$ cat src/rtl/regbank_reader.sv
// regbank_reader: eight-entry register bank with reg8bit-style writes and a handshaked burst reader.
// Optional macro REGBANK_BYPASS_EN forwards a same-cycle write into the FETCH capture.

module regbank_reader #(
  parameter int DEPTH = 8,
  parameter int WIDTH = 8,
  localparam int AW = $clog2(DEPTH)
) (
  input  logic             clk,
  input  logic             rst_n,
  input  logic             enable,
  input  logic [AW-1:0]    wr_addr,
  input  logic [WIDTH-1:0] datain,
  input  logic             rd_req,
  input  logic [AW-1:0]    rd_addr,
  input  logic [AW-1:0]    rd_len,
  input  logic             rd_ready,
  output logic             rd_valid,
  output logic [WIDTH-1:0] dataout,
  output logic             rd_last,
  output logic             busy
);

  localparam logic [1:0] IDLE  = 2'd0;
  localparam logic [1:0] FETCH = 2'd1;
  localparam logic [1:0] HOLD  = 2'd2;

  logic [1:0]       state;
  logic [WIDTH-1:0] bank [DEPTH];
  logic [AW-1:0]    ptr;
  logic [AW-1:0]    left;
  logic [WIDTH-1:0] fetch_data;

`ifdef REGBANK_BYPASS_EN
  // A write landing on the register being fetched is forwarded so the beat sees the new value.
  always_comb begin
    fetch_data = bank[ptr];
    if (enable && (wr_addr == ptr)) begin
      fetch_data = datain;
    end
  end
`else
  always_comb begin
    fetch_data = bank[ptr];
  end
`endif

  assign busy = (state != IDLE);

  // Writes run every cycle regardless of the reader; ptr wraps naturally at AW bits.
  always_ff @(posedge clk) begin
    if (!rst_n) begin
      for (int i = 0; i < DEPTH; i++) begin
        bank[i] <= '0;
      end
      state    <= IDLE;
      ptr      <= '0;
      left     <= '0;
      dataout  <= '0;
      rd_valid <= 1'b0;
      rd_last  <= 1'b0;
    end else begin
      if (enable) begin
        bank[wr_addr] <= datain;
      end
      case (state)
        IDLE: begin
          if (rd_req) begin
            ptr   <= rd_addr;
            left  <= rd_len;
            state <= FETCH;
          end
        end
        FETCH: begin
          dataout  <= fetch_data;
          rd_valid <= 1'b1;
          rd_last  <= (left == '0);
          state    <= HOLD;
        end
        HOLD: begin
          if (rd_ready) begin
            rd_valid <= 1'b0;
            if (left != '0) begin
              ptr   <= ptr + 1'b1;
              left  <= left - 1'b1;
              state <= FETCH;
            end else begin
              rd_last <= 1'b0;
              state   <= IDLE;
            end
          end
        end
        default: begin
          state <= IDLE;
        end
      endcase
    end
  end

endmodule
$ cat config.mk
export PLATFORM = ihp-sg13g2
export DESIGN_NAME = regbank_reader
export DESIGN_NICKNAME = d
export VERILOG_FILES = /design/src/rtl/regbank_reader.sv
export SDC_FILE = /design/constraint.sdc
export NUM_CORES = 1
export LEC_CHECK = 0
export BUFFER_PORTS_ARGS = -buffer_cell sg13g2_buf_2
export CAP_MARGIN = 20
export CORE_UTILIZATION = 60
export CTS_BUF_LIST = sg13g2_buf_4
export DETAILED_ROUTE_END_ITERATION = 10
export GPL_TIMING_DRIVEN = 1
export PLACE_DENSITY = 0.94
export SLEW_MARGIN = 20
export SYNTH_ARGS = -nofsm -noshare
export SYNTH_HDL_FRONTEND = slang
export SYNTH_SLANG_ARGS = --single-unit
$ cat constraint.sdc
create_clock -name clk -period 1.2 [get_ports clk]
set_input_delay 0.24 -clock clk [delete_from_list [all_inputs] [get_ports clk]]
set_output_delay 0.24 -clock clk [all_outputs]
set_load 0.02 [all_outputs]
==> reports/qor.csv, run 1 <==
stage;metric;value;unit
place;Inst Count DP;600;
die;Die X;148;µm
grt;Overflow after GRT;0;
clocking;CTS Buffer Depth;2;
die;Die Span Y;148;µm
setup_path;worst flop-to-flop path startpoint;state[0];
worst_hold_path;Hold Crit Start;datain[7];
cells_and_area;NumNets Final;640;
place;Post-DP Area;0.00856;mm²
routing;DR WL/cell;21.3;µm
timing;Hold Vio Cnt, Final;0;
clocking;Inserted Clock Buffers;17;
setup_path;cell mode on critical path;buf_2;
setup_path;CP delay by family, top;buffers and inverters;
synthesis;Seq/Total Area, Yosys;52.0;%
cells_and_area;post-layout util;71.8;%
grt;vias in the first global route;3684;
clocking;TritonCTS clock tree;built;
clocking;CTS resizes;0;
setup_path;required time worst endpoint;960;ps
clocking;CTS Hold Buffers Added;0;
die;Initial Util;62.5;%
setup_path;Crit Path Max Fanout;8;
routing;vias;3542;
timing;Max Slew Vio Count;0;
routing;First-pass DRT Iterations;4;
synthesis;post-synth top area share;52.0;%
flow_run;max cap viols;0;
cells_and_area;Post-Layout Inst Area;0.00888;mm²
timing;Setup violations, final;0;
pwr;Leak;261;nW
place;Final HPWL DP;10800;µm
die;I/O pins;33;
grt;total global-route track usage;8.85;%
timing;max-fanout violation count;1;
timing;RSZ-0062 raised after global routing;false;
die;tap cells;0;
outcome;status;complete, but fails checks;
timing;Tightest Pin Transition;225;ps
setup_path;slowest CP cell;dfrbpq_1;
setup_path;kind of critical path;flip-flop to primary output;
timing;fmax;0.926;GHz
clocking;Root Driver;buf_4;
synthesis;synthesis warning total;1;
timing;Final period util;90.0;%
place;placer's final routability congestion estimate;0.483;
synthesis;Synth Cell Area;0.00773;mm²
place;PortBufs;32;
die;core area;0.0124;mm²
setup_path;CP startpoint kind;flip-flop;
place;dpl ws;-22.8;ps
synthesis;Synth area leaders;dfrbpq_1, nand2_1, o21ai_1, mux4_1, nand2b_1;
clocking;postcts setup bufs;0;
pwr;Worst IR Drop VDD;7.75;mV
synthesis;Synth Flop Type;dfrbpq_1;
routing;DRC;0;
setup_path;worst path arrival time;840;ps
grt;pin count of the biggest net entering global routing;17;
outcome;failing checks;max-fanout violations;
grt;wire length of the first global-routing pass;22300;µm
setup_path;CP Capture Type;primary output;
clocking;H-tree Lvls;4;
setup_path;worst setup path startpoint;state[1];
timing;min cycle time layout;1080;ps
timing;final hold slack;168;ps
clocking;CTS sink count;82;
cells_and_area;layout cell share with drive strength beyond 1;11.1;%
clocking;Clock Latency Late Sink;290;ps
pwr;pwr/cell area;616;mW/mm²
clocking;clock-pin slew on the worst setup and hold paths;40;ps
setup_path;WP buf/inv;3;
timing;max_slew headroom;91.0;%
routing;vias per cell;5.62;
worst_hold_path;Hold Path Class;input pin to flip-flop;
cells_and_area;number of diodes;0;
die;Die ar.;0.0220;mm²
timing;final worst slack;120;ps
routing;initial drt markers;233;
synthesis;post-synthesis instance total;482;
synthesis;Synth area leader;dfrbpq_1;
synthesis;mean area per synthesized cell;16.0;µm²
setup_path;Worst path max stage delay;210;ps
setup_path;Worst R2R Setup Slack;150;ps
routing;Routed WL;13400;µm
grt;initial antenna violation count;0;
cells_and_area;Non-Filler Instances;630;
timing;Clock Skew;5.29;ps
routing;Post-DRT Antenna Nets;0;
setup_path;Cell Chain, Critical Path;buf_2 > inv_1 > nand2_1 > buf_2;
cells_and_area;area grow syn2layout;15.0;%
die;FP Rows;29;
synthesis;register bit total from synthesis;82;
synthesis;distinct cell type count after synthesis;29;
==> layout by cell type, fill, tap and decap left out, types with 2 or more instances in the layout <==
master	count
nand3b_1	2
nand2b_1	29
nor3_1	4
buf_4	19
a21oi_1	8
buf_2	36
nand4_1	9
nand3_1	28
buf_1	37
mux2_1	3
or3_1	3
nand2_2	2
nor2_1	6
nor2b_1	6
dfrbpq_1	82
a21o_1	2
mux4_1	8
o21ai_1	80
buf_8	3
inv_1	35
tiehi	82
and2_1	3
nand2_1	130
nor2_2	7
==> layout make-up <==
cell class	instances	area, µm²
inverter	22	122
fill	568	3480
timing repair buffer	78	695
sequential	82	4020
clock inverter	14	76.2
multi-input combinational	335	3130
clock buffer	17	247
tie	82	595
==> worst min-delay path, stage by stage <==
cell and delay [ps]:
buf_2 100, nand2_1 50, o21ai_1 40
==> cell families (layout without fill, tap and decap cells) <==
group	after synthesis	after routing	share of synthesized area, %
buffers and inverters	64	131	7.40
AND/OR/NAND/NOR	231	231	24.7
flip-flops	82	82	52.0
other	1	82	0.0939
multiplexers	11	11	4.65
AO/OA/AOI/OAI	93	93	11.2
==> path summary, 6_finish.rpt <==
kind | endpoint | cells past startpoint
setup / recovery | busy | 4
hold / removal | bank[7][7] | 3
setup reg to reg | dataout[3] | 4
hold reg to reg | bank[1][0] | 2
==> power by group <==
part           switching, mW  internal [mW]
combinational          0.262          0.205
sequential            0.0379           3.79
clock                  0.624          0.552
total                  0.923           4.55
==> cells in the mapped netlist (2+ instances only) <==
cell type	instances
a21o_1	2
a21oi_1	8
and2_1	3
buf_1	19
buf_2	12
buf_4	6
buf_8	5
dfrbpq_1	82
inv_1	22
mux2_1	3
mux4_1	8
nand2_1	130
nand2_2	2
nand2b_1	29
nand3_1	28
nand3b_1	2
nand4_1	9
nor2_1	6
nor2_2	7
nor2b_1	6
nor3_1	4
o21ai_1	80
or3_1	3
==> sequential cells by signal (all words and copies together), names as in the netlist <==
register  cells
state         2
bank         64
left          3
ptr           3
rd_valid      1
rd_last       1
dataout       8
==> stage by stage <==
stage | TNS, ps | total power, mW
floorplan | 0 | 4.22
global placement | 0 | 4.31
detailed placement | -89.4 | 4.33
CTS | 0 | 5.50
global route | 0 | 5.66
finish | 0 | 5.47
==> routing by layer <==
layer,global-route usage [%],wire (µm)
Metal2,22.7,6960
Metal3,13.6,5730
Metal4,0.0836,725
Metal5,0,0
(Power assumes the default switching activity.)
==> run 2: changes to the inputs <==
==> constraint.sdc (replaced) <==
create_clock -name clk -period 1.4 [get_ports clk]
set_input_delay 0.28 -clock clk [delete_from_list [all_inputs] [get_ports clk]]
set_output_delay 0.28 -clock clk [all_outputs]
set_load 0.02 [all_outputs]
==> run 2 against run 1 <==
Against the previous run: flip-flop and latch count unchanged; via count decreased by 1.4%; critical endpoint unchanged; the flow still finishes with violations (max-fanout violations); largest cell class unchanged; count of clock-buffer cells in the layout unchanged.
==> reports/qor.csv, run 2 (same netlist as run 1, synthesis figures left out) <==
stage;metric;value;unit;change
outcome;status;complete, but fails checks;;
outcome;failing checks;max-fanout violations;;
setup_path;Cell Chain, Critical Path;buf_1 > inv_1 > nand2_1 > buf_2;;
setup_path;slowest CP cell;dfrbpq_1;;
die;core area;0.0124;mm²;unchanged
grt;Overflow after GRT;0;;unchanged
clocking;CTS Buffer Depth;2;;unchanged
clocking;Root Driver;buf_4;;
clocking;clock-pin slew on the worst setup and hold paths;50;ps;about the same
die;Die Span Y;148;µm;unchanged
setup_path;CP Capture Type;primary output;;
clocking;CTS resizes;0;;unchanged
setup_path;reg2reg end;ptr[0];;
timing;Clock Skew;5.68;ps;+0.389 ps
place;placer's final routability congestion estimate;0.483;;about the same
clocking;Inserted Clock Buffers;17;;unchanged
routing;initial drt markers;230;;-1.3%
setup_path;worst setup path startpoint;state[1];;
timing;Setup violations, final;0;;unchanged
die;FP Rows;29;;unchanged
routing;vias;3492;;-1.4%
cells_and_area;Largest register FFs;64;;unchanged
setup_path;crit path to;busy;;
clocking;TritonCTS clock tree;built;;
place;PortBufs;32;;unchanged
pwr;P_int;3.89;mW;-14%
routing;DRC;0;;unchanged
timing;Tightest Pin Transition;338;ps;+113 ps
routing;DR WL/cell;21.1;µm;-0.78%
cells_and_area;Largest Register;bank;;
setup_path;worst flop-to-flop path startpoint;state[1];;
cells_and_area;Non-Filler Instances;627;;-0.48%
clocking;postcts setup bufs;0;;unchanged
cells_and_area;area grow syn2layout;14.1;%;
setup_path;kind of critical path;flip-flop to primary output;;
cells_and_area;NumNets Final;637;;-0.47%
pwr;Seq pwr share;69.9;%;about the same
cells_and_area;Largest regs;bank: 64 flops, dataout: 8 flops;;
worst_hold_path;Hold Path Class;input pin to flip-flop;;
cells_and_area;number of diodes;0;;unchanged
setup_path;CP startpoint kind;flip-flop;;
flow_run;max cap viols;0;;unchanged
die;I/O pins;33;;unchanged
grt;pin count of the biggest net entering global routing;17;;unchanged
setup_path;Worst R2R Path Depth;5;;+1
timing;Max Slew Vio Count;0;;unchanged
cells_and_area;most frequent cells in the layout;nand2_1, dfrbpq_1, tiehi;;
pwr;Worst IR Drop VDD;5.71;mV;-26%
routing;vias per cell;5.57;;-0.94%
place;Inst Count DP;596;;-0.67%
clocking;Clock Latency Late Sink;290;ps;about the same
setup_path;required time worst endpoint;1120;ps;+160 ps
clocking;CTS sink count;82;;unchanged
grt;wire length of the first global-routing pass;21700;µm;-2.9%
timing;Hold Vio Cnt, Final;0;;unchanged
timing;fmax;0.816;GHz;
setup_path;Crit Path Max Fanout;8;;unchanged
cells_and_area;layout cell share with drive strength beyond 1;10.5;%;-0.58 points
place;Final HPWL DP;10100;µm;-6.2%
pwr;Clock power frac;21.8;%;+0.3 points
grt;total global-route track usage;8.71;%;-0.14 points
routing;Post-DRT Antenna Nets;0;;unchanged
setup_path;Worst R2R Setup Slack;320;ps;+170 ps
cells_and_area;commonest non-fill, non-tap cell in the layout;nand2_1;;
timing;RSZ-0062 raised after global routing;false;;
pwr;Leak;264;nW;+1.3%
cells_and_area;FILL cells;566;;-0.35%
routing;First-pass DRT Iterations;4;;unchanged
setup_path;Worst path max stage delay;220;ps;about the same
pwr;sw power;0.801;mW;-13%
die;Die ar.;0.0220;mm²;unchanged
timing;max_slew headroom;86.5;%;-4.5 points
timing;setup_tns;0;ps;unchanged
timing;max-fanout violation count;1;;unchanged
cells_and_area;area of the multi-input gates;0.00313;mm²;unchanged
pwr;pwr/cell area;532;mW/mm²;-14%
die;Initial Util;62.5;%;unchanged
pwr;Comb power frac;8.3;%;-0.2 points
cells_and_area;register area;0.00402;mm²;unchanged
setup_path;worst path arrival time;950;ps;+110 ps
grt;vias in the first global route;3549;;-3.7%
grt;initial antenna violation count;0;;unchanged
die;tap cells;0;;unchanged
pwr;switch share;17.1;%;+0.20 points
timing;final hold slack;206;ps;+38.1 ps
timing;min cycle time layout;1230;ps;
timing;Final period util;87.5;%;
die;Die X;148;µm;unchanged
clocking;H-tree Lvls;4;;unchanged
routing;Routed WL;13200;µm;-1.3%
clocking;CTS Hold Buffers Added;0;;unchanged
[run 2: worst min path at each step]
stage | startpoint | slack, ps | cells past startpoint | to
floorplan | bank[1][0] | 270 | 2 | bank[1][0]
global placement | bank[1][0] | 280 | 2 | bank[1][0]
detailed placement | bank[7][5] | 290 | 2 | bank[7][5]
CTS | datain[7] | 180 | 3 | bank[0][7]
global route | datain[7] | 180 | 3 | bank[0][7]
finish | datain[6] | 210 | 3 | bank[0][6]
[run 2: power groups by stage]
stage               combinational [mW]  sequential, mW  clock, mW
finish                           0.390            3.28       1.02
global route                     0.430            3.28       1.16
CTS                              0.384            3.28       1.05
detailed placement               0.381            3.32          0
global placement                 0.371            3.32          0
floorplan                        0.300            3.32          0
[run 2: per-stage QoR]
step / setup slack [ps] / power (mW) / cell area, µm² / util [%]
finish: 175 / 4.69 / 8810 / 71.3
global route: 58.8 / 4.87 / 8810 / 71.3
CTS: 159 / 4.71 / 8810 / 71.3
detailed placement: 142 / 3.70 / 8490 / 68.7
global placement: 245 / 3.69 / 8490 / 68.7
floorplan: 378 / 3.62 / 8320 / -
[run 2: final cells by class]
cell class                      instances  share of cell area [%]
Timing Repair Buffer                   75                    7.12
Clock inverter                         14                   0.865
Inverter                               22                    1.36
Clock buffer                           17                    2.80
Sequential cell                        82                    45.6
Multi-Input combinational cell        335                    35.5
Tie cell                               82                    6.75
[run 2: critical path: cells and delay by family (launching register included)]
family	cells	cell delay, ps
and+or+nand+nor	1	50
buffers and inverters	3	380
DFF	1	220
[run 2: layer usage]
layer	routed length, µm	vias to the layer above	global-route usage, %	share of wire, %
Metal1	-	1856	-	-
Metal2	6890	1535	22.5	52
Metal3	5710	99	13.3	43
Metal4	629	2	0.105	4.7
Metal5	23	-	0	0.17
==> run 3: changes to the inputs <==
==> constraint.sdc (replaced) <==
create_clock -name clk -period 1.6 [get_ports clk]
set_input_delay 0.32 -clock clk [delete_from_list [all_inputs] [get_ports clk]]
set_output_delay 0.32 -clock clk [all_outputs]
set_load 0.02 [all_outputs]
==> run 3 against run 2 <==
Against the previous run: the run still ends with max-fanout violations unresolved; sequential power decreased by 12%; utilization is 0.37 points lower; critical path depth unchanged; final cell count down 0.48%; setup slack better by 86 ps; non-clock buffer count decreased by 3; critical path type unchanged; largest power group unchanged; highest routed layer unchanged.
==> reports/qor.csv, run 3 (same netlist as run 1, synthesis figures left out) <==
stage;metric;value;unit;change
place;PortBufs;32;;unchanged
pwr;switch share;17.0;%;-0.029 points
die;Die Span Y;148;µm;unchanged
cells_and_area;commonest non-fill, non-tap cell in the layout;nand2_1;;
die;I/O pins;33;;unchanged
clocking;Clock Latency Late Sink;280;ps;about the same
place;placer's final routability congestion estimate;0.482;;-0.25%
clocking;postcts setup bufs;0;;unchanged
setup_path;required time worst endpoint;1280;ps;+160 ps
clocking;clock-pin slew on the worst setup and hold paths;50;ps;about the same
routing;DR top layer;Metal5;;
clocking;CTS Buffer Depth;2;;unchanged
die;Die X;148;µm;unchanged
routing;Metal2 wire length;6880;µm;about the same
cells_and_area;NumNets Final;634;;-0.47%
pwr;Clock power frac;21.7;%;about the same
grt;Overflow after GRT;0;;unchanged
setup_path;CP Capture Type;primary output;;
setup_path;CP startpoint kind;flip-flop;;
routing;Post-DRT Antenna Nets;0;;unchanged
cells_and_area;Post-Layout Inst Area;0.00877;mm²;-0.51%
timing;max_slew headroom;84.4;%;-2.1 points
timing;Tightest Pin Transition;391;ps;+53.0 ps
setup_path;worst path arrival time;1020;ps;+70 ps
die;core area;0.0124;mm²;unchanged
timing;Hold Vio Cnt, Final;0;;unchanged
place;Post-DP Area;0.00845;mm²;-0.53%
timing;Max Slew Vio Count;0;;unchanged
die;tap cells;0;;unchanged
pwr;Leak;272;nW;+3.0%
cells_and_area;layout cell share with drive strength beyond 1;9.78;%;-0.75 points
pwr;Comb power frac;8.2;%;about the same
outcome;status;complete, but fails checks;;
timing;RSZ-0062 raised after global routing;false;;
setup_path;slowest CP cell;dfrbpq_1;;
pwr;sw power;0.698;mW;-13%
timing;final worst slack;261;ps;+85.9 ps
routing;Routed WL;13300;µm;+0.22%
place;dpl ws;303;ps;+161 ps
setup_path;kind of critical path;flip-flop to primary output;;
routing;Metal3 wire len;5780;µm;+1.3%
setup_path;Worst path max stage delay;250;ps;+30 ps
timing;min cycle time layout;1340;ps;
routing;First-pass DRT Iterations;4;;unchanged
routing;DR WL/cell;21.3;µm;+0.70%
grt;wire length of the first global-routing pass;21700;µm;about the same
timing;setup_tns;0;ps;unchanged
clocking;H-tree Lvls;4;;unchanged
timing;fmax;0.747;GHz;
setup_path;WP buf/inv;3;;unchanged
die;Initial Util;62.5;%;unchanged
outcome;failing checks;max-fanout violations;;
cells_and_area;most frequent cells in the layout;nand2_1, dfrbpq_1, tiehi;;
cells_and_area;number of diodes;0;;unchanged
pwr;Worst IR Drop VDD;18.5;mV;+220%
cells_and_area;area grow syn2layout;13.5;%;
flow_run;max cap viols;0;;unchanged
routing;vias per cell;5.60;;+0.51%
setup_path;CP delay by family, top;buffers and inverters;;
timing;Final period util;83.7;%;
routing;vias;3493;;+0.029%
clocking;Inserted Clock Buffers;17;;unchanged
pwr;Seq pwr share;70.1;%;+0.2 points
setup_path;Crit Path Max Fanout;7;;-1
die;FP Rows;29;;unchanged
clocking;CTS Hold Buffers Added;0;;unchanged
setup_path;Cell Chain, Critical Path;buf_1 > inv_1 > nand2_1 > buf_2;;
grt;initial antenna violation count;0;;unchanged
cells_and_area;Largest Register;bank;;
worst_hold_path;Hold Path Class;input pin to flip-flop;;
timing;Setup violations, final;0;;unchanged
routing;Metal4 wire len;585;µm;-7.0%
pwr;pwr/cell area;467;mW/mm²;-12%
grt;pin count of the biggest net entering global routing;17;;unchanged
clocking;CTS resizes;0;;unchanged
pwr;P_int;3.40;mW;-13%
cells_and_area;Largest register FFs;64;;unchanged
routing;DRC;0;;unchanged
cells_and_area;FILL cells;539;;-4.8%
clocking;TritonCTS clock tree;built;;
cells_and_area;Largest regs;bank: 64 flops, dataout: 8 flops;;
routing;initial drt markers;284;;+23%
die;Die ar.;0.0220;mm²;unchanged
grt;total global-route track usage;8.62;%;-0.087 points
clocking;CTS sink count;82;;unchanged
clocking;Root Driver;buf_4;;
grt;vias in the first global route;3515;;-0.96%
place;Final HPWL DP;10200;µm;+0.64%
timing;Clock Skew;7.81;ps;+2.13 ps
timing;max-fanout violation count;1;;unchanged
## run 3: cell count changes in the layout (fill, tap and decap cells not counted)
cell	before	now
buf_8	1	0
buf_2	37	33
buf_1	37	39
## run 3: power groups by stage
stage               Sequential [mW]  Combinational (mW)  Clock [mW]
floorplan                      2.90               0.262           0
global placement               2.91               0.317           0
detailed placement             2.91               0.328           0
CTS                            2.87               0.330       0.911
global route                   2.87               0.371       0.982
finish                         2.87               0.335       0.890
## run 3: metrics by stage
step	instances	hold slack, ps	power (mW)	utilization (%)
2_1_floorplan	563	267	3.16	-
3_3_place_gp	593	275	3.22	68.3
3_5_place_dp	593	283	3.24	68.3
4_1_cts	624	227	4.11	70.9
5_1_grt	624	236	4.23	70.9
6_report	624	243	4.10	70.9
## run 3: routing by layer
layer,up-vias,global-route usage [%]
Metal5,-,0
Metal4,3,0.335
Metal3,111,13.3
Metal2,1532,21.9
Metal1,1847,-
## run 3: final timing paths
kind / startpoint / end / slack, ps / cells past startpoint
hold / removal: datain[7] / bank[4][7] / 240 / 3
hold reg to reg: dataout[2] / dataout[2] / 300 / 2
setup reg to reg: ptr[1] / dataout[3] / 430 / 5
setup / recovery: state[0] / busy / 260 / 4
## run 3: final cells by class
| class | count | area [µm²] | share of cell area (%) |
|---|---|---|---|
| flip-flops and latches | 82 | 4020 | 45.8 |
| multi-input cells | 335 | 3130 | 35.7 |
| tie cells | 82 | 595 | 6.79 |
| repair buffers | 72 | 582 | 6.64 |
| clock buffers | 17 | 247 | 2.81 |
| inverters | 22 | 120 | 1.37 |
| clock inverters | 14 | 76.2 | 0.869 |
## run 3: worst reg2reg max path: stages (launching register included)
cell      delay (ps)
dfrbpq_1         260
buf_1            290
mux4_1           190
nand2b_1          80
nand4_1          150
o21ai_1           70
